This run uses the IHP SG13G2 PDK with a modified .lib file. The gates' delay, capacitance and power values were changed, so the results differ from those of the original IHP SG13G2. The other PDK files (.lef, .gds, wire RC) are unchanged.

<file path="config.mk">
export PLATFORM = ihp-sg13g2
export DESIGN_NAME = mem_dump_ctrl
export DESIGN_NICKNAME = d
export VERILOG_FILES = /design/src/rtl/mem_dump_ctrl.sv
export SDC_FILE = /design/constraint.sdc
export NUM_CORES = 1
export LEC_CHECK = 0
export BUFFER_PORTS_ARGS = -buffer_cell sg13g2_buf_2
export CAP_MARGIN = 10
export CELL_PAD_IN_SITES_DETAIL_PLACEMENT = 2
export CELL_PAD_IN_SITES_GLOBAL_PLACEMENT = 2
export CORE_MARGIN = 22
export CORE_UTILIZATION = 30
export CTS_CLUSTER_DIAMETER = 120
export DETAILED_ROUTE_END_ITERATION = 8
export GPL_ROUTABILITY_DRIVEN = 0
export HOLD_SLACK_MARGIN = 0.06
export LIB_FILES = /design/modified/sg13g2_stdcell_typ_1p20V_25C.lib
export PLACE_DENSITY_LB_ADDON = 0.08
export REMOVE_ABC_BUFFERS = 1
export SETUP_SLACK_MARGIN = 0.05
export SYNTH_ARGS = -nofsm -noshare
export SYNTH_HDL_FRONTEND = slang
export SYNTH_SLANG_ARGS = --single-unit
export TNS_END_PERCENT = 50
</file>
<file path="constraint.sdc">
create_clock -name CLK -period 3.32 [get_ports CLK]
set_input_delay 0.166 -clock CLK [delete_from_list [all_inputs] [get_ports CLK]]
set_output_delay 0.166 -clock CLK [all_outputs]
set_load 0.02 [all_outputs]
</file>
<file path="src/rtl/mem_dump_ctrl.sv">
// Memory dump / verification engine: walks a RAM address window after a program
// run and either streams (address, data) beats or accumulates a signature only.
module mem_dump_ctrl #(
   parameter int                    ADDR_WIDTH = 32,
   parameter int                    DATA_WIDTH = 32,
   parameter logic [ADDR_WIDTH-1:0] START_ADDR = 32'h0040_0000,
   parameter logic [ADDR_WIDTH-1:0] END_ADDR   = 32'h0052_0000,
   parameter int                    STRIDE     = 1,
   parameter int                    RD_LATENCY = 1,
   parameter int                    CNT_WIDTH  = 24
) (
   input  logic                  CLK,
   input  logic                  RST,
   input  logic                  start,
   input  logic                  mode,
   input  logic                  abort,
   output logic                  mem_rd_en,
   output logic [ADDR_WIDTH-1:0] mem_addr,
   input  logic [DATA_WIDTH-1:0] mem_rdata,
   output logic                  out_valid,
   input  logic                  out_ready,
   output logic [ADDR_WIDTH-1:0] out_addr,
   output logic [DATA_WIDTH-1:0] out_data,
   output logic                  busy,
   output logic                  done,
   output logic [DATA_WIDTH-1:0] checksum,
   output logic [CNT_WIDTH-1:0]  word_count
);

   localparam logic [2:0] S_IDLE = 3'd0;
   localparam logic [2:0] S_REQ  = 3'd1;
   localparam logic [2:0] S_WAIT = 3'd2;
   localparam logic [2:0] S_OUT  = 3'd3;
   localparam logic [2:0] S_NEXT = 3'd4;

   localparam logic [ADDR_WIDTH-1:0] STRIDE_A = ADDR_WIDTH'(STRIDE);
   localparam int                    LW       = (RD_LATENCY > 1) ? $clog2(RD_LATENCY) : 1;
   localparam logic [LW-1:0]         LAT_LAST = LW'(RD_LATENCY - 1);

   if (STRIDE < 1) begin : g_bad_stride
      $error("mem_dump_ctrl: STRIDE must be at least 1");
   end
   if (RD_LATENCY < 1) begin : g_bad_latency
      $error("mem_dump_ctrl: RD_LATENCY must be at least 1");
   end

   logic [2:0]            state;
   logic [ADDR_WIDTH-1:0] addr;
   logic                  mode_q;
   logic [LW-1:0]         lat_cnt;
   logic [DATA_WIDTH-1:0] data_q;
   logic [DATA_WIDTH-1:0] sum_q;
   logic [CNT_WIDTH-1:0]  cnt_q;
   logic                  busy_q;
   logic                  done_q;

   function automatic logic [DATA_WIDTH-1:0] wrap_add(input logic [DATA_WIDTH-1:0] a,
                                                      input logic [DATA_WIDTH-1:0] b);
      return a + b;
   endfunction

   function automatic logic [CNT_WIDTH-1:0] sat_inc(input logic [CNT_WIDTH-1:0] c);
      return (&c) ? c : c + 1'b1;
   endfunction

   // Last word when the window end is reached or the next step would pass it;
   // the subtraction form never lets the address wrap past the top of memory,
   // and a start beyond the end terminates after the first word.
   function automatic logic last_word(input logic [ADDR_WIDTH-1:0] a);
      return (a >= END_ADDR) || ((END_ADDR - a) < STRIDE_A);
   endfunction

   always_ff @(posedge CLK or negedge RST) begin
      if (!RST) begin
         state   <= S_IDLE;
         addr    <= '0;
         mode_q  <= 1'b0;
         lat_cnt <= '0;
         data_q  <= '0;
         sum_q   <= '0;
         cnt_q   <= '0;
         busy_q  <= 1'b0;
         done_q  <= 1'b0;
      end else begin
         done_q <= 1'b0;
         if ((state != S_IDLE) && abort) begin
            state  <= S_IDLE;
            busy_q <= 1'b0;
            done_q <= 1'b1;
         end else begin
            case (state)
               S_IDLE: begin
                  if (start) begin
                     state  <= S_REQ;
                     addr   <= START_ADDR;
                     sum_q  <= '0;
                     cnt_q  <= '0;
                     mode_q <= mode;
                     busy_q <= 1'b1;
                  end
               end
               S_REQ: begin
                  state   <= S_WAIT;
                  lat_cnt <= '0;
               end
               // read data is valid during the final latency cycle
               S_WAIT: begin
                  if (lat_cnt == LAT_LAST) begin
                     data_q <= mem_rdata;
                     sum_q  <= wrap_add(sum_q, mem_rdata);
                     cnt_q  <= sat_inc(cnt_q);
                     state  <= mode_q ? S_NEXT : S_OUT;
                  end else begin
                     lat_cnt <= lat_cnt + 1'b1;
                  end
               end
               S_OUT: begin
                  if (out_ready) begin
                     state <= S_NEXT;
                  end
               end
               S_NEXT: begin
                  if (last_word(addr)) begin
                     state  <= S_IDLE;
                     busy_q <= 1'b0;
                     done_q <= 1'b1;
                  end else begin
                     addr  <= addr + STRIDE_A;
                     state <= S_REQ;
                  end
               end
               default: begin
                  state  <= S_IDLE;
                  busy_q <= 1'b0;
               end
            endcase
         end
      end
   end

   assign mem_rd_en  = (state == S_REQ);
   assign mem_addr   = addr;
   assign out_valid  = (state == S_OUT);
   assign out_addr   = addr;
   assign out_data   = data_q;
   assign busy       = busy_q;
   assign done       = done_q;
   assign checksum   = sum_q;
   assign word_count = cnt_q;

endmodule
</file>
<file path="ihp-sg13g2_excerpts/config.mk">
# From ihp-sg13g2/config.mk (excerpt)
# A value set with ?= is a default, which the design's own settings replace.
export DONT_USE_CELLS += \
sg13g2_lgcp_1 \
sg13g2_sighold \
sg13g2_slgcp_1 \
sg13g2_dfrbp_2
export MIN_ROUTING_LAYER    ?= Metal2
export MAX_ROUTING_LAYER    ?= Metal5
</file>
<file path="ihp-sg13g2_excerpts/tech.lef">
# From ihp-sg13g2/lef/sg13g2_tech.lef (excerpt)
LAYER Metal2
  TYPE ROUTING ;
  DIRECTION VERTICAL ;
  PITCH 0.48 ;
  WIDTH 0.20 ;
END Metal2
LAYER Metal3
  TYPE ROUTING ;
  DIRECTION HORIZONTAL ;
  PITCH 0.42 ;
  WIDTH 0.20 ;
END Metal3
LAYER Metal4
  TYPE ROUTING ;
  DIRECTION VERTICAL ;
  PITCH 0.48 ;
  WIDTH 0.20 ;
END Metal4
LAYER Metal5
  TYPE ROUTING ;
  DIRECTION HORIZONTAL ;
  PITCH 0.42 ;
  WIDTH 0.20 ;
END Metal5
# From ihp-sg13g2/lef/sg13g2_stdcell.lef (excerpt)
SITE CoreSite
  CLASS CORE ;
  SIZE 0.48 BY 3.78 ;
END CoreSite
</file>
<file path="ihp-sg13g2_excerpts/setRC.tcl">
# From ihp-sg13g2/setRC.tcl (excerpt)
# Resistance in kohm and capacitance in pF, per um of wire. Final timing uses extracted values instead.
set_layer_rc -layer Metal2 -resistance 2.53519E-03 -capacitance 1.69121E-04
set_layer_rc -layer Metal3 -resistance 1.54329E-03 -capacitance 1.82832E-04
set_layer_rc -layer Metal4 -resistance 6.31424E-04 -capacitance 1.66454E-04
set_layer_rc -layer Metal5 -resistance 6.84051E-04 -capacitance 8.57431E-05
set_wire_rc -signal -resistance 2.07259E-03 -capacitance 1.73072E-04
set_wire_rc -clock -resistance 2.48603E-03 -capacitance 1.44812E-04
</file>
<file path="ihp-sg13g2_excerpts/modified/cells.lib">
/* modified .lib (not the original values) */
/* Excerpt of the modified library that the flow read. It holds, for a selection of cell families,
   the type with the most instances after synthesis of run 1. Some cells of the worst setup path
   after synthesis of run 1 are included. Some of that path's arcs have their delay table, with only
   the index points near the path's slews and loads. Further tables are examples, with their first
   few index points only. Other cells, attributes and tables are omitted. */
/* /design/modified/sg13g2_stdcell_typ_1p20V_25C.lib (modified) */
library (sg13g2_stdcell_typ_1p20V_25C) {
  delay_model : table_lookup;
  capacitive_load_unit (1,pf);
  leakage_power_unit : "1pW";
  time_unit : "1ns";
  voltage_unit : "1V";
  nom_voltage : 1.2;
  power_lut_template (POWER_7x7ds1) {
    variable_1 : input_transition_time;
    variable_2 : total_output_net_capacitance;
  }
  lu_table_template (TIMING_DELAY_7x7ds1) {
    variable_1 : input_net_transition;
    variable_2 : total_output_net_capacitance;
  }
  power_lut_template (passive_POWER_7x1ds1) {
    variable_1 : input_transition_time;
  }
  cell (sg13g2_a21oi_1) {
    area : 9.072;
    cell_leakage_power : 127.069;
    pin (Y) {
      direction : "output";
      function : "!((A1*A2)+B1)";
      max_capacitance : 0.3;
      timing () {
        related_pin : "A1";
        timing_sense : negative_unate;
        timing_type : combinational;
        cell_rise (TIMING_DELAY_7x7ds1) {
          index_1 ("0.0186, 0.0966, 0.174");
          index_2 ("0.001, 0.0234, 0.039");
          values ( \
            "0.0717726, 0.273416, 0.411166", \
            "0.111151, 0.323078, 0.461477", \
            "0.132707, 0.364832, 0.504992" \
          );
        }
      }
    }
    pin (A1) {
      direction : "input";
      capacitance : 0.00241114;
    }
    pin (A2) {
      direction : "input";
      capacitance : 0.00243959;
    }
    pin (B1) {
      direction : "input";
      capacitance : 0.00230263;
    }
  }
  cell (sg13g2_and2_1) {
    area : 9.072;
    cell_leakage_power : 159.628;
    pin (X) {
      direction : "output";
      function : "(A*B)";
      max_capacitance : 0.3;
    }
    pin (A) {
      direction : "input";
      capacitance : 0.00211032;
    }
    pin (B) {
      direction : "input";
      capacitance : 0.00210498;
    }
  }
  cell (sg13g2_and4_1) {
    area : 14.5152;
    pin (X) {
      direction : "output";
      function : "(A*B*C*D)";
      max_capacitance : 0.3;
      timing () {
        related_pin : "B";
        timing_sense : positive_unate;
        timing_type : combinational;
        cell_rise (TIMING_DELAY_7x7ds1) {
          index_1 ("0.0186, 0.0966, 0.174");
          index_2 ("0.001, 0.0234");
          values ( \
            "0.178616, 0.295116", \
            "0.219864, 0.336763", \
            "0.252784, 0.371728" \
          );
        }
      }
    }
    pin (A) {
      direction : "input";
      capacitance : 0.00196691;
    }
    pin (B) {
      direction : "input";
      capacitance : 0.00207151;
    }
    pin (C) {
      direction : "input";
      capacitance : 0.00206769;
    }
    pin (D) {
      direction : "input";
      capacitance : 0.00207429;
    }
  }
  cell (sg13g2_buf_1) {
    area : 7.2576;
    cell_leakage_power : 138.999;
    pin (X) {
      direction : "output";
      function : "A";
      max_capacitance : 0.3;
      internal_power () {
        related_pin : "A";
        rise_power (POWER_7x7ds1) {
          index_1 ("0.0186, 0.0966, 0.174");
          index_2 ("0.001, 0.0234");
          values ( \
            "0.00760018, 0.00814548", \
            "0.00723926, 0.00768622", \
            "0.00728978, 0.00761767" \
          );
        }
      }
    }
    pin (A) {
      direction : "input";
      capacitance : 0.00181071;
    }
  }
  cell (sg13g2_buf_8) {
    area : 23.5872;
    pin (X) {
      direction : "output";
      function : "A";
      max_capacitance : 2.4;
      timing () {
        related_pin : "A";
        timing_sense : positive_unate;
        timing_type : combinational;
        cell_rise (TIMING_DELAY_7x7ds1) {
          index_1 ("0.0186, 0.0966, 0.174, 0.3294, 0.6408");
          index_2 ("0.001, 0.1872");
          values ( \
            "0.0838056, 0.193066", \
            "0.140518, 0.251543", \
            "0.177414, 0.291384", \
            "0.230766, 0.35143", \
            "0.304326, 0.439325" \
          );
        }
      }
    }
    pin (A) {
      direction : "input";
      capacitance : 0.00685262;
    }
  }
  cell (sg13g2_dfrbpq_1) {
    area : 48.9888;
    cell_leakage_power : 581.988;
    pin (Q) {
      direction : "output";
      function : "IQ";
      max_capacitance : 0.3;
      timing () {
        related_pin : "CLK";
        timing_sense : non_unate;
        timing_type : rising_edge;
        cell_rise (TIMING_DELAY_7x7ds1) {
          index_1 ("0.0186, 0.0966");
          index_2 ("0.001, 0.0234, 0.039");
          values ( \
            "0.189138, 0.268083, 0.320495", \
            "0.234598, 0.314239, 0.366792" \
          );
        }
      }
    }
    pin (CLK) {
      direction : "input";
      capacitance : 0.00210496;
      internal_power () {
        rise_power (passive_POWER_7x1ds1) {
          index_1 ("0.0186, 0.0966");
          values ( \
            "0.0142504, 0.013752" \
          );
        }
      }
    }
    pin (D) {
      direction : "input";
      capacitance : 0.00107891;
    }
    pin (RESET_B) {
      direction : "input";
      capacitance : 0.00386586;
    }
    ff (IQ,IQN) {
      clear : "RESET_B'";
      clocked_on : "CLK";
      next_state : "D";
    }
  }
  cell (sg13g2_inv_1) {
    area : 5.4432;
    cell_leakage_power : 87.5744;
    pin (Y) {
      direction : "output";
      function : "!(A)";
      max_capacitance : 0.3;
      timing () {
        related_pin : "A";
        timing_sense : negative_unate;
        timing_type : combinational;
        cell_rise (TIMING_DELAY_7x7ds1) {
          index_1 ("0.0186, 0.0966");
          index_2 ("0.001, 0.0234");
          values ( \
            "0.0368108, 0.151965", \
            "0.0713018, 0.228008" \
          );
        }
      }
    }
    pin (A) {
      direction : "input";
      capacitance : 0.00249468;
    }
  }
  cell (sg13g2_mux2_1) {
    area : 18.144;
    cell_leakage_power : 362.118;
    pin (X) {
      direction : "output";
      function : "(!S*A0)+(S*A1)";
      max_capacitance : 0.3;
      timing () {
        related_pin : "A0";
        timing_sense : positive_unate;
        timing_type : combinational;
        cell_fall (TIMING_DELAY_7x7ds1) {
          index_1 ("0.0186, 0.0966");
          index_2 ("0.001, 0.0234");
          values ( \
            "0.1623, 0.286599", \
            "0.215068, 0.341188" \
          );
        }
      }
    }
    pin (A0) {
      direction : "input";
      capacitance : 0.002002;
    }
    pin (A1) {
      direction : "input";
      capacitance : 0.00207692;
    }
    pin (S) {
      direction : "input";
      capacitance : 0.00363622;
    }
  }
  cell (sg13g2_nand2_1) {
    area : 7.2576;
    cell_leakage_power : 102.369;
    pin (Y) {
      direction : "output";
      function : "!(A*B)";
      max_capacitance : 0.3;
    }
    pin (A) {
      direction : "input";
      capacitance : 0.00210673;
    }
    pin (B) {
      direction : "input";
      capacitance : 0.00217403;
    }
  }
  cell (sg13g2_nand4_1) {
    area : 10.8864;
    pin (Y) {
      direction : "output";
      function : "!(A*B*C*D)";
      max_capacitance : 0.3;
      timing () {
        related_pin : "D";
        timing_sense : negative_unate;
        timing_type : combinational;
        cell_fall (TIMING_DELAY_7x7ds1) {
          index_1 ("0.0186, 0.0966, 0.174");
          index_2 ("0.001, 0.0234, 0.039");
          values ( \
            "0.140196, 0.440904, 0.648012", \
            "0.183862, 0.490075, 0.697793", \
            "0.213785, 0.529707, 0.738334" \
          );
        }
      }
    }
    pin (A) {
      direction : "input";
      capacitance : 0.00209585;
    }
    pin (B) {
      direction : "input";
      capacitance : 0.00219755;
    }
    pin (C) {
      direction : "input";
      capacitance : 0.00221122;
    }
    pin (D) {
      direction : "input";
      capacitance : 0.00218952;
    }
  }
  cell (sg13g2_nor2_1) {
    area : 7.2576;
    cell_leakage_power : 104.484;
    pin (Y) {
      direction : "output";
      function : "!(A+B)";
      max_capacitance : 0.3;
    }
    pin (A) {
      direction : "input";
      capacitance : 0.00212848;
    }
    pin (B) {
      direction : "input";
      capacitance : 0.00204334;
    }
  }
  cell (sg13g2_nor3_2) {
    area : 16.3296;
    pin (Y) {
      direction : "output";
      function : "!(A+B+C)";
      max_capacitance : 0.6;
      timing () {
        related_pin : "B";
        timing_sense : negative_unate;
        timing_type : combinational;
        cell_rise (TIMING_DELAY_7x7ds1) {
          index_1 ("0.174, 0.3294, 0.6408");
          index_2 ("0.001, 0.0468");
          values ( \
            "0.168164, 0.525973", \
            "0.197344, 0.606975", \
            "0.23403, 0.743703" \
          );
        }
      }
    }
    pin (A) {
      direction : "input";
      capacitance : 0.00403178;
    }
    pin (B) {
      direction : "input";
      capacitance : 0.00402626;
    }
    pin (C) {
      direction : "input";
      capacitance : 0.00390029;
    }
  }
  cell (sg13g2_o21ai_1) {
    area : 9.072;
    cell_leakage_power : 202.624;
    pin (Y) {
      direction : "output";
      function : "!((A1+A2)*B1)";
      max_capacitance : 0.3;
      timing () {
        related_pin : "A1";
        timing_sense : negative_unate;
        timing_type : combinational;
        cell_rise (TIMING_DELAY_7x7ds1) {
          index_1 ("0.174, 0.3294");
          index_2 ("0.001, 0.0234");
          values ( \
            "0.165132, 0.411459", \
            "0.203261, 0.485055" \
          );
        }
      }
      internal_power () {
        related_pin : "B1";
        rise_power (POWER_7x7ds1) {
          index_1 ("0.0186, 0.0966, 0.174");
          index_2 ("0.001, 0.0234");
          values ( \
            "0.00144996, 0.00188966", \
            "0.00131865, 0.00168758", \
            "0.0014456, 0.00156373" \
          );
        }
      }
    }
    pin (A1) {
      direction : "input";
      capacitance : 0.00337155;
    }
    pin (A2) {
      direction : "input";
      capacitance : 0.0033406;
    }
    pin (B1) {
      direction : "input";
      capacitance : 0.00320963;
    }
  }
  cell (sg13g2_or2_1) {
    area : 9.072;
    cell_leakage_power : 160.853;
    pin (X) {
      direction : "output";
      function : "(A+B)";
      max_capacitance : 0.3;
      timing () {
        related_pin : "A";
        timing_sense : positive_unate;
        timing_type : combinational;
        cell_rise (TIMING_DELAY_7x7ds1) {
          index_1 ("0.0186, 0.0966");
          index_2 ("0.001, 0.0234");
          values ( \
            "0.0941324, 0.204309", \
            "0.156196, 0.267247" \
          );
        }
      }
    }
    pin (A) {
      direction : "input";
      capacitance : 0.00207375;
    }
    pin (B) {
      direction : "input";
      capacitance : 0.00192958;
    }
  }
  cell (sg13g2_xnor2_1) {
    area : 14.5152;
    cell_leakage_power : 247.354;
    pin (Y) {
      direction : "output";
      function : "!(A^B)";
      max_capacitance : 0.3;
      timing () {
        related_pin : "A";
        timing_sense : non_unate;
        timing_type : combinational;
        cell_rise (TIMING_DELAY_7x7ds1) {
          index_1 ("0.0186, 0.0966, 0.174");
          index_2 ("0.001, 0.0234, 0.039");
          values ( \
            "0.0582038, 0.199464, 0.295691", \
            "0.0876734, 0.233884, 0.330501", \
            "0.105981, 0.263613, 0.361064" \
          );
        }
      }
    }
    pin (A) {
      direction : "input";
      capacitance : 0.00545314;
    }
    pin (B) {
      direction : "input";
      capacitance : 0.00493566;
    }
  }
}
</file>
The following results are with the modified .lib, not the original.
After elaboration in Yosys (flattened, before gate mapping)

Index checks and enable logic that the tools add are counted.

Bits in registers: 127
Input bits: 38
Output and inout port bits: 156
Logic and storage cells: 74

Add/subtract/negate cells: 5
Magnitude comparators: 2
Eq/ne operators: 13
Muxes and demuxes: 26
Bitwise gates (word level): 2
Reduce and logical (&&, ||, !) cells: 17

Operator list:

| kind                                                                | number |
|---|---|
| two-way mux 32 bit                                                  | 4 |
| case mux 32 bit (2 select lines)                                    | 2 |
| two-way mux 24 bit                                                  | 3 |
| case mux 24 bit (2 select lines)                                    | 1 |
| adder 32 x 1 -> 32 bit, second input constant                       | 1 |
| adder 32 bit                                                        | 1 |
| greater-or-equal comparator 32 x 23 -> 1 bit, second input constant | 1 |
| < comparator 32 x 1 -> 1 bit, second input constant                 | 1 |
| subtractor 23 x 32 -> 32 bit, first input constant                  | 1 |
| adder 24 x 1 -> 24 bit, second input constant                       | 1 |
| AND reduction 24 bit                                                | 1 |
| two-way mux 3 bit                                                   | 5 |
| case mux 3 bit (5 select lines)                                     | 1 |
| AND reduction 3 bit                                                 | 4 |
| != test 3 bit, second input constant                                | 3 |
| two-way mux 1 bit                                                   | 8 |
| != test 2 bit, second input constant                                | 4 |
| AND reduction 4 bit                                                 | 2 |
| equality test 3 x 2 -> 1 bit, second input constant                 | 2 |
| nonzero test 2 bit                                                  | 3 |
| AND reduction 5 bit                                                 | 1 |
| equality test 3 x 1 -> 1 bit, second input constant                 | 1 |
| equality test 3 bit, second input constant                          | 1 |
| zero test 3 bit                                                     | 1 |
| other kinds (11)                                                    | 12 |

Longest topological paths before layout

Gate-level depths: netlist of run 1.

Depth in word-level cells: 6
Mapped depth: 19
Mapped depth without buffers: 12

Least setup slack after synthesis of run 1

OpenSTA, ideal clock, no wires.

Path kind: register to register
From: register cnt_q[0], in the netlist word_count[0]
To: register cnt_q[0], in the netlist word_count[0]
Library setup time: 0.156 ns
Arrival time: 3.502 ns
Data required time: 3.164 ns
Setup slack: -0.338 ns
Cell stages (with the launch flop): 19
Buffers on the path: 7
Period minus slack after synthesis: 3.658 ns
Cell sequence: dfrbpq_1 -> buf_8 -> and4_1 -> buf_8 -> nand4_1 -> nor3_2 -> and4_1 -> and2_1 -> buf_8 -> and3_2 -> and2_2 -> buf_8 -> nand3_1 -> o21ai_1 -> buf_8 -> nor2_2 -> buf_8 -> buf_16 -> mux2_1

Longest elaborated chain between the ends: 4
Elaborated cells on any way between the ends: 7
Classes of those cells: 1 x add/sub; 1 x eq/ne; 3 x mux; 2 x reduce/logical

Ends and longest elaborated chain:

| element                          | line | source |
|---|---|---|
| start: declaration               | 53   | `logic [CNT_WIDTH-1:0] cnt_q;` |
| start signal: assignment         | 111  | `cnt_q <= sat_inc(cnt_q);` |
| adder 24 x 1 -> 24 bit           | 63   | `return (&c) ? c : c + 1'b1;` |
| two-way mux 24 bit               | 63   |  |
| two-way mux 24 bit               | 108  | `if (lat_cnt == LAT_LAST) begin` |
| case mux 24 bit (2 select lines) | 91   | `case (state)` |

Parallel ways exist; a longest one is shown, timed or not. The select of a mux whose other input is x is not followed.
A chain may end at the register's enable or synchronous reset.

Final worst setup path of run 1

From: register sum_q[14], in the netlist checksum[14]
To: register sum_q[29], in the netlist checksum[29]

Longest elaborated chain between the ends: 3

Ends and longest elaborated chain:

| element                          | line | source |
|---|---|---|
| start: declaration               | 52   | `logic [DATA_WIDTH-1:0] sum_q;` |
| start signal: assignment         | 110  | `sum_q <= wrap_add(sum_q, mem_rdata);` |
| adder 32 bit                     | 59   | `return a + b;` |
| two-way mux 32 bit               | 108  |  |
| case mux 32 bit (2 select lines) | 91   |  |

Every way passes these cells. The select of a mux whose other input is x is not followed.

Cells and area after synthesis of run 1, for the excerpt's cell types

Cells by type:

| library cell                  | number | area of all instances (um^2) |
|---|---|---|
| dfrbpq_1                      | 126    | 6,172.6 |
| o21ai_1                       | 118    | 1,070.5 |
| buf_1                         | 108    | 783.8 |
| nor2_1                        | 91     | 660.4 |
| nand2_1                       | 86     | 624.2 |
| a21oi_1                       | 39     | 353.8 |
| xnor2_1                       | 31     | 450.0 |
| mux2_1                        | 30     | 544.3 |
| and2_1                        | 29     | 263.1 |
| inv_1                         | 29     | 157.9 |
| or2_1                         | 16     | 145.2 |
| nand4_1                       | 14     | 152.4 |
| buf_8                         | 8      | 188.7 |
| and4_1                        | 5      | 72.6 |
| nor3_2                        | 1      | 16.3 |
| types not in the excerpt (21) | 184    | 2,102.6 |
| total                         | 915    | 13,758.3 |

Worst setup path after synthesis of run 1, arc by arc

OpenSTA, ideal clock, no wires.

Path kind: register to register
Launch clock arrival: 0.0000 ns

Arc by arc:

| library cell | pins     | transitions  | slew at the input (ns) | load capacitance (pF) | cell delay (ns) | arrival at the output (ns) |
|---|---|---|---|---|---|---|
| dfrbpq_1     | CLK -> Q | rise -> rise | 0.0000                 | 0.0270                | 0.2690          | 0.2690 |
| buf_8        | A -> X   | rise -> rise | 0.1421                 | 0.0170                | 0.1719          | 0.4410 |
| and4_1       | B -> X   | rise -> rise | 0.0420                 | 0.0070                | 0.2221          | 0.6630 |
| buf_8        | A -> X   | rise -> rise | 0.0776                 | 0.0134                | 0.1340          | 0.7971 |
| nand4_1      | D -> Y   | rise -> fall | 0.0347                 | 0.0083                | 0.2479          | 1.0450 |
| nor3_2       | B -> Y   | fall -> rise | 0.2377                 | 0.0134                | 0.2824          | 1.3274 |
| and4_1       | D -> X   | rise -> rise | 0.2285                 | 0.0084                | 0.3183          | 1.6457 |
| and2_1       | B -> X   | rise -> rise | 0.0858                 | 0.0070                | 0.1624          | 1.8082 |
| buf_8        | A -> X   | rise -> rise | 0.0641                 | 0.0131                | 0.1241          | 1.9322 |
| and3_2       | C -> X   | rise -> rise | 0.0335                 | 0.0084                | 0.2032          | 2.1355 |
| and2_2       | B -> X   | rise -> rise | 0.0647                 | 0.0070                | 0.1630          | 2.2985 |
| buf_8        | A -> X   | rise -> rise | 0.0536                 | 0.0089                | 0.1139          | 2.4124 |
| nand3_1      | C -> Y   | rise -> fall | 0.0298                 | 0.0089                | 0.1838          | 2.5962 |
| o21ai_1      | A1 -> Y  | fall -> rise | 0.1982                 | 0.0070                | 0.2381          | 2.8343 |
| buf_8        | A -> X   | rise -> rise | 0.1748                 | 0.0200                | 0.1893          | 3.0236 |
| nor2_2       | B -> Y   | rise -> fall | 0.0465                 | 0.0067                | 0.0576          | 3.0812 |
| buf_8        | A -> X   | fall -> fall | 0.0393                 | 0.0323                | 0.1259          | 3.2071 |
| buf_16       | A -> X   | fall -> fall | 0.0424                 | 0.0361                | 0.1210          | 3.3282 |
| mux2_1       | A0 -> X  | fall -> fall | 0.0353                 | 0.0011                | 0.1740          | 3.5022 |

Arrival time: 3.5022 ns
Data required time: 3.1639 ns
Setup slack: -0.3383 ns

The following results are with the modified .lib, not the original.
==> results of run 1 <==
-- layer usage --
layer / vias up / track usage / part of all wire
Metal4: 2 / 0.000729 / 0.0095
Metal3: 37 / 0.126 / 0.46
Metal5: - / 0 / 0.000025
Metal2: 3381 / 0.191 / 0.53
Metal1: 3811 / - / -
-- cell families (layout without fill, tap and decap cells) --
kind of cell              after synthesis  in the layout  synth area share
buffers and inverters                 151            483            0.0899
and+or+nand+nor                       365            365             0.232
AOI/OAI and AO/OA                     193            193             0.137
DFF                                   126            126             0.449
muxes                                  30             30            0.0396
xor gates and xnor gates               50             50            0.0528
-- critical path, delay by kind of cell, from the launching register on --
kind / cells / cell delay (ns)
AO/OA/AOI/OAI: 6 / 1.29
buffers and inverters: 2 / 0.43
flip-flops: 1 / 0.24
AND/OR/NAND/NOR: 6 / 1.29
-- power groups by stage --
stage | combinational [mW] | sequential, mW | clock, mW
finish | 2.16 | 3.56 | 2.44
global route | 2.41 | 3.60 | 2.56
CTS | 2.06 | 3.56 | 2.47
detailed placement | 1.98 | 3.58 | 0
global placement | 1.95 | 3.57 | 0
floorplan | 0.809 | 3.78 | 0
-- final cells by class --
type,instances,area share
Clock buffer,51,0.0841
Inverter,29,0.00872
Multi-Input combinational cell,638,0.359
Sequential cell,126,0.341
Timing Repair Buffer,403,0.207
-- cells in the final DEF (no fill, tap or decap), types with 8 or more instances in the layout --
cell / count
xnor2_1: 31
nand3_1: 33
buf_16: 17
and2_1: 29
nand4_1: 14
or2_1: 16
nand2_1: 83
o21ai_1: 118
and3_1: 8
dlygate4sd3_1: 31
nand2b_1: 15
buf_8: 41
a221oi_1: 10
nand2_2: 11
buf_2: 208
xor2_1: 19
nor3_1: 16
nor2_1: 87
nor2b_1: 11
a21oi_2: 8
inv_1: 29
a21o_1: 19
buf_1: 157
mux2_1: 30
a21oi_1: 31
dfrbpq_1: 121
-- sequential cells by signal, summed over array words and instances, names as in the netlist --
register	cells
checksum	32
busy	1
state	3
mode_q	1
done	1
mem_addr	32
word_count	24
out_data	32
-- what timing repair did --
action | in CTS | in global routing
endpoints found under the setup margin | 28 | 49
pin swaps | 20 | 51
resized for setup | 19 | 42
setup buffers | 6 | 22
hold endpoints to repair | 42 | 0
hold buffers | 31 | 0
-- per-stage QoR --
step | setup slack (ns) | utilization | instance area, um2
global placement | -0.0948 | 0.344 | 15600
finish | -0.0930 | 0.401 | 18100
global route | -0.369 | 0.401 | 18100
detailed placement | -0.242 | 0.344 | 15600
CTS | -0.0260 | 0.392 | 17700
floorplan | -2.67 | - | 12700
-- worst paths after layout --
check                             start            to  slack [ns]  depth (start not counted)
setup / recovery           checksum[14]  checksum[29]       -0.09                         14
hold / removal             mem_rdata[9]   checksum[9]        0.09                          4
setup reg to reg           checksum[14]  checksum[29]       -0.09                         14
hold reg to reg            out_data[16]  out_data[16]        0.39                          2
max in group asynchronous           RST  checksum[17]        1.57                          5
min in group asynchronous           RST  out_data[24]        0.55                          2
==> flow_summary.json, run 1 <==
{
  "status": "finished, violations left",
  "violations": "fanout limit, setup timing",
  "die-area_um2": 66600,
  "grt_max_degree": 17,
  "fillerInstances": 3106,
  "avgSynthCellArea_um2": 15.0,
  "max_freq_mhz": 293,
  "combinationalPowerShare": 0.265,
  "vias": 7231,
  "die_w_um": 258,
  "antenna_found_initial": 0,
  "fin_crit_sh": 1.03,
  "seqCellArea_um2": 6180,
  "relSlewSlack": 0.795,
  "hp-class": "primary input to flop",
  "grt_pass1_wl_mm": 59.0,
  "track_usage": 0.0775,
  "cts.sinks": 126,
  "tritoncts": "done",
  "fin_cells": 1247,
  "cts-root-buf": "buf_8",
  "antennaDiodeCount": 0,
  "detailed_place_hpwl_mm": 29.6,
  "critPathSlowestCell": "or4_1",
  "finClkSkew_ns": 0.0194,
  "synthTopCellsByArea": "dfrbpq_1 (45%), o21ai_1 (7.8%), buf_1 (5.7%)",
  "die_h_um": 258,
  "drt_iter0_markers": 260,
  "max_stage_delay_ns": 0.33,
  "ir_worst_vdd_v": 0.00534,
  "post-synth-top-count-cell": "dfrbpq_1",
  "setup_tns_ns": -0.204,
  "wl_metal2_mm": 21.0,
  "drc": 0,
  "dp_cells": 1140,
  "cts_inserted_buffers": 49,
  "yosysTopAreaCell": "dfrbpq_1",
  "cp.required_ns": 3.70,
  "coreArea_um2": 45200,
  "power_mw": 8.15,
  "setup_slack_ns": -0.0930,
  "synthTopCellsByCount": "dfrbpq_1 (126), o21ai_1 (118), buf_1 (108)",
  "p_seq_frac": 0.436,
  "final_layout_size_suffix_gt1_frac": 0.247,
  "period_minus_slack_ns": 3.41,
  "io-pin-count": 194,
  "finalSetupViolCount": 3,
  "insertion_delay_ns": 0.56,
  "cp.arrival_ns": 3.80,
  "drv_fanout": 1,
  "p_sw_mw": 1.84,
  "cp_max_fo": 5,
  "yosysSeqAreaShare": 0.449,
  "grt.overflow.total": 0,
  "cellPowerDensity_nw_per_um2": 450,
  "nWellTaps": 0,
  "totalWireLength_mm": 39.3,
  "drtPass1Iterations": 4,
  "power.share.clock": 0.299,
  "synthCells": 915,
  "route.metal4.wl_um": 374,
  "rows": 56,
  "vias_per_cell": 5.80,
  "clk_pin_slew_ns": 0.04,
  "hold_slack_ns": 0.0947,
  "portBuffers": 193,
  "grt_pass1_vias": 8069,
  "crit_chain": "or3_1 > nand4_1 > a221oi_1 > nor2_1 > a221oi_1 > a22oi_1 > buf_2 > o21ai_1 > nand3_1 > buf_2 > o21ai_1 > a21oi_2 > or4_1 > nand3_1",
  "initial_core_util": 0.304,
  "post_drt_wl_per_cell_um": 31.5,
  "finalHoldViolCount": 0,
  "slew_violations": 0,
  "wl_metal3_mm": 17.9,
  "tightestPinTransition_ns": 0.513,
  "synth_warnings": 1,
  "ant_nets": 0,
  "crit_type": "flop to flop",
  "power.internal_mw": 6.31,
  "synth_area_um2": 13800,
  "netlist.area_leader.share": 0.449,
  "area.growth.synth_to_final_pct": 31.6,
  "ys_ff_latch": 126,
  "final_net_count": 1285,
  "critPathLaunchType": "flop",
  "rsz0062_at_grt": "yes",
  "multi_input_area_um2": 6500,
  "p_sw_frac": 0.226,
  "cts-htree-levels": 5,
  "p_leak_nw": 2100,
  "drv_cap": 0,
  "clock_path_buffers": 3,
  "crit_path_end_kind": "flop",
  "synth_flop_cell": "dfrbpq_1",
  "synth_cell_types": 36
}
Power figures use the tool's default switching activity.
==> run 2: changes to the inputs <==
- MAX_ROUTING_LAYER: not set -> Metal4
- clock period: 3.32 -> 3.1 ns (I/O delays scaled with it)
The following results are with the modified .lib, not the original.
==> run 2 against run 1 <==
Compared with the run above:
- final cell count grew 4.7%
- die area unchanged
- maximum frequency increased by 2.8%
- sequential share of layout area is 0.79 points lower
- global-route usage rose by 3.1 points
- non-clock buffer count up 59
- core utilization increased by 0.93 points
- critical endpoint is now mem_addr[21]
- setup slack lost 0.13 ns
- the run still ends with fanout limit, setup timing unresolved
- routed wire length up 1.2%
- first-iteration DRC count is 6.5% higher
- sequential cell count did not move
==> flow_summary.json, run 2 (synthesized netlist as in run 1, its figures left out) <==
{
  "relSlewSlack": 0.700,
  "slew_violations": 0,
  "dp_cells": 1203,
  "insertion_delay_ns": 0.55,
  "cts_inserted_buffers": 49,
  "finalHoldViolCount": 0,
  "clk_pin_slew_ns": 0.04,
  "area.growth.synth_to_final_pct": 34.7,
  "critPathBufInv": 2,
  "cts-htree-levels": 5,
  "drt_iter0_markers": 277,
  "fin_cells": 1306,
  "cellPowerDensity_nw_per_um2": 476,
  "antennaDiodeCount": 0,
  "finClkSkew_ns": 0.00711,
  "drc": 0,
  "cts-root-buf": "buf_8",
  "rows": 56,
  "grt_max_degree": 17,
  "vias_per_cell": 5.67,
  "crit_path_end_kind": "flop",
  "antenna_found_initial": 0,
  "violations": "fanout limit, setup timing",
  "postPlaceCellArea_um2": 16000,
  "grt_pass1_wl_mm": 60.1,
  "clock_path_buffers": 3,
  "cp_top_family": "simple AND/OR/NAND/NOR gates",
  "cp_max_fo": 3,
  "die_h_um": 258,
  "die_w_um": 258,
  "grt.overflow.total": 0,
  "status": "finished, violations left",
  "portBuffers": 193,
  "final_core_util": 0.410,
  "crit_type": "flop to flop",
  "io-pin-count": 194,
  "critPathSlowestCell": "or4_1",
  "crit_chain": "or4_1 > nor4_2 > o21ai_1 > nor3_2 > o21ai_1 > buf_2 > nor4_2 > buf_2 > and4_1 > and2_1 > and4_1 > nand3_1 > xor2_1 > nor2_1",
  "die-area_um2": 66600,
  "ant_nets": 0,
  "drv_cap": 0,
  "coreArea_um2": 45200,
  "power_mw": 8.81,
  "hp-class": "primary input to flop",
  "max_freq_mhz": 301,
  "ir_worst_vdd_v": 0.00808,
  "fillerInstances": 3113,
  "grt_pass1_vias": 8346,
  "final_net_count": 1344,
  "vias": 7408,
  "cts.sinks": 126,
  "hold_slack_ns": 0.0926,
  "final_layout_size_suffix_gt1_frac": 0.247,
  "p_leak_nw": 2060,
  "initial_core_util": 0.304,
  "fin_crit_sh": 1.07,
  "detailed_place_hpwl_mm": 30.5,
  "cp.required_ns": 3.48,
  "tightestPinTransition_ns": 0.753,
  "drtPass1Iterations": 4,
  "track_usage": 0.108,
  "cp.arrival_ns": 3.70,
  "drv_fanout": 1,
  "totalWireLength_mm": 39.7,
  "post_drt_wl_per_cell_um": 30.4,
  "nWellTaps": 0,
  "final_area_um2": 18500,
  "critPathLaunchType": "flop",
  "rsz0062_at_grt": "yes",
  "max_stage_delay_ns": 0.39,
  "layout_common_cells": "buf_1 (216), buf_2 (215), dfrbpq_1 (123)",
  "layout_commonest_cell": "buf_1",
  "tritoncts": "done",
  "setup_slack_ns": -0.220,
  "period_minus_slack_ns": 3.32,
  "finalSetupViolCount": 35
}
==> run 2: cell types whose count changed in the layout (fill, tap and decap cells not counted), moves of 2 or more <==
cell,previous run,this run
buf_1,157,216
dlygate4sd3_1,31,23
buf_2,208,215
nor2_1,87,83
nor2_2,5,9
nor4_1,7,4
nor4_2,7,10
dfrbpq_1,121,123
dfrbpq_2,5,3
==> run 2: routing by layer <==
| metal | wire [um] | vias to the layer above | GRT usage |
|---|---|---|---|
| Metal4 | 329 | 0 | 0 |
| Metal1 | - | 3938 | - |
| Metal3 | 18200 | 43 | 0.128 |
| Metal2 | 21300 | 3427 | 0.192 |
| Metal5 | 0 | - | - |
==> run 2: worst paths after layout <==
path | start | endpoint | slack [ns] | cells after the start
worst max register to register | mem_addr[24] | mem_addr[21] | -0.22 | 14
worst max-delay path | mem_addr[24] | mem_addr[21] | -0.22 | 14
worst min register to register | out_data[15] | out_data[15] | 0.38 | 2
max in group asynchronous | RST | out_data[16] | 1.59 | 5
worst min-delay path | mem_rdata[11] | out_data[11] | 0.09 | 3
min in group asynchronous | RST | out_data[1] | 0.55 | 2
==> run 2: worst reg2reg max path, stage delays in order, from the launching register on <==
cell,delay (ns)
dfrbpq_1,0.22
or4_1,0.39
nor4_2,0.24
o21ai_1,0.20
nor3_2,0.19
o21ai_1,0.22
buf_2,0.20
nor4_2,0.15
buf_2,0.20
and4_1,0.22
and2_1,0.17
and4_1,0.28
nand3_1,0.20
xor2_1,0.15
nor2_1,0.11
==> run 2: timing repair <==
item | in CTS | in global routing
hold buffers | 23 | 0
endpoints found under the hold margin | 30 | 0
setup buffers | 21 | 16
setup endpoints to repair | 44 | 60
resized for setup | 30 | 37
pin swaps | 40 | 31
==> run 2: metrics by stage <==
| stage | TNS [ns] | setup slack (ns) |
|---|---|---|
| after floorplan | -126.70 | -2.89 |
| after global placement | -6.79 | -0.337 |
| after detailed placement | -10.72 | -0.570 |
| after CTS | -2.81 | -0.341 |
| after global routing | -14.64 | -0.575 |
| final | -2.16 | -0.220 |
==> run 2: layout make-up <==
cell class                 instances  area [um2]  share of cell area
timing repair buffer             462        4120               0.223
multi-input combinational        638        6550               0.353
inverter                          29         158             0.00852
sequential                       126        6180               0.333
clock buffer                      51        1520              0.0821
==> run 2: power breakdown <==
| part | internal, mW | switching, mW |
|---|---|---|
| Combinational | 1.16 | 1.26 |
| Clock | 2.05 | 0.566 |
| Sequential | 3.60 | 0.176 |
==> run 3: changes to the inputs <==
- CELL_PAD_IN_SITES_DETAIL_PLACEMENT: 2 -> not set
- CELL_PAD_IN_SITES_GLOBAL_PLACEMENT: 2 -> not set
The following results are with the modified .lib, not the original.
==> run 3 against run 2 <==
Compared with the run above:
- the flow still finishes with violations (fanout limit, setup timing)
- sequential cell count unchanged
- die area did not move
- clock skew is 0.010 ns higher
- register-to-register slack better by 0.08 ns
- routed wire length shrank 13%
- total power shrank 1.7%
- count of clock-buffer cells in the layout stayed put
==> flow_summary.json, run 3 (synthesized netlist as in run 1, its figures left out) <==
{
  "nWellTaps": 0,
  "grt_pass1_wl_mm": 52.6,
  "track_usage": 0.0955,
  "seqCellArea_um2": 6180,
  "vias": 7123,
  "hp-class": "primary input to flop",
  "setup_tns_ns": -0.586,
  "layout_commonest_cell": "buf_2",
  "grt_max_degree": 17,
  "min_from": "mem_rdata[8]",
  "status": "finished, violations left",
  "initial_core_util": 0.304,
  "tritoncts": "done",
  "finalSetupViolCount": 8,
  "multi_input_area_um2": 6520,
  "drv_cap": 0,
  "postPlaceCellArea_um2": 15800,
  "violations": "fanout limit, setup timing",
  "crit_type": "flop to flop",
  "io-pin-count": 194,
  "final_area_um2": 18200,
  "setup_slack_ns": -0.138,
  "cp.required_ns": 3.51,
  "ir_worst_vdd_v": 0.00765,
  "drc": 0,
  "critPathLaunchType": "flop",
  "crit_path_end_kind": "flop",
  "final_core_util": 0.403,
  "grt_pass1_vias": 7590,
  "cts-htree-levels": 5,
  "cp.arrival_ns": 3.65,
  "cts_inserted_buffers": 49,
  "power_mw": 8.66,
  "cts-root-buf": "buf_8",
  "finClkSkew_ns": 0.0175,
  "period_minus_slack_ns": 3.24,
  "slew_violations": 0,
  "insertion_delay_ns": 0.55,
  "detailed_place_hpwl_mm": 26.9,
  "ant_nets": 0,
  "die_w_um": 258,
  "reg2regPathDepth": 16,
  "die_h_um": 258,
  "cellPowerDensity_nw_per_um2": 475,
  "r2r_end": "checksum[19]",
  "fin_crit_sh": 1.04,
  "fin_cells": 1271,
  "antennaDiodeCount": 0,
  "drv_fanout": 1,
  "hold_depth": 3,
  "post_drt_wl_per_cell_um": 27.3,
  "antenna_found_initial": 0,
  "hold_end": "out_data[8]",
  "regToRegSetupSlack_ns": -0.14,
  "finalHoldViolCount": 0,
  "layout_common_cells": "buf_2 (214), buf_1 (183), dfrbpq_1 (121)",
  "vias_per_cell": 5.60,
  "clock_path_buffers": 3,
  "worstReg2RegStart": "checksum[8]",
  "fillerInstances": 2911,
  "dp_cells": 1174,
  "tightestPinTransition_ns": 0.330,
  "portBuffers": 193,
  "rsz0062_at_grt": "yes",
  "p_leak_nw": 2120,
  "totalWireLength_mm": 34.7,
  "cts.sinks": 126,
  "rows": 56,
  "area.growth.synth_to_final_pct": 32.5,
  "max_freq_mhz": 309,
  "final_layout_size_suffix_gt1_frac": 0.247,
  "grt.overflow.total": 0,
  "drtPass1Iterations": 4,
  "relSlewSlack": 0.869,
  "cp_max_fo": 3,
  "drt_iter0_markers": 214,
  "die-area_um2": 66600,
  "coreArea_um2": 45200,
  "clk_pin_slew_ns": 0.04,
  "final_net_count": 1309
}
-- run 3: routing by layer --
metal   part of all wire  wire [um]  track usage
Metal4             0.011        375            0
Metal2              0.50      17400        0.160
Metal5                 0          0            -
Metal3              0.49      17000        0.120
-- run 3: layout make-up --
| type | instances | area share |
|---|---|---|
| clock buffers | 51 | 0.0835 |
| repair buffers | 427 | 0.211 |
| multi-input cells | 638 | 0.358 |
| inverters | 29 | 0.00866 |
| flip-flops and latches | 126 | 0.339 |
-- run 3: where the power goes --
| group | total, mW | switching (mW) | internal, mW |
|---|---|---|---|
| Combinational | 2.27 | 1.17 | 1.11 |
| Sequential | 3.79 | 0.186 | 3.60 |
| Clock | 2.60 | 0.546 | 2.05 |
-- run 3: repair_timing --
action,CTS,global route
setup buffers,12,11
gates cloned,0,0
pin swaps,34,32
gates resized for setup,27,27
hold buffers,25,0
setup endpoints to repair,38,64
endpoints found under the hold margin,37,0
-- run 3: metrics by stage --
stage | setup WS, ns | hold WS [ns]
floorplan | -2.89 | 0.266
global placement | -0.298 | 0.368
detailed placement | -0.360 | 0.371
CTS | -0.131 | 0.0621
global route | -0.499 | 0.0788
finish | -0.138 | 0.0978
-- run 3: worst max-delay path, cell delays in order (launching register included) --
cell and delay [ns]:
dfrbpq_2 0.23, and2_1 0.11, nor4_2 0.23, nand4_1 0.20
buf_2 0.19, nor4_2 0.26, buf_1 0.19, buf_2 0.14
nor4_2 0.07, nor4_2 0.22, buf_2 0.20, o21ai_1 0.15
a221oi_1 0.25, o21ai_1 0.20, nand2b_1 0.20, o21ai_1 0.07
and3_1 0.18
-- run 3: worst max-delay path by stage --
stage | cells past startpoint | to | startpoint | slack, ns
CTS | 15 | checksum[29] | checksum[8] | -0.13
detailed placement | 15 | checksum[29] | mem_rdata[8] | -0.36
finish | 16 | checksum[19] | checksum[8] | -0.14
floorplan | 8 | word_count[11] | state[1] | -2.89
global route | 15 | checksum[29] | checksum[8] | -0.50
global placement | 15 | checksum[19] | mem_rdata[8] | -0.30
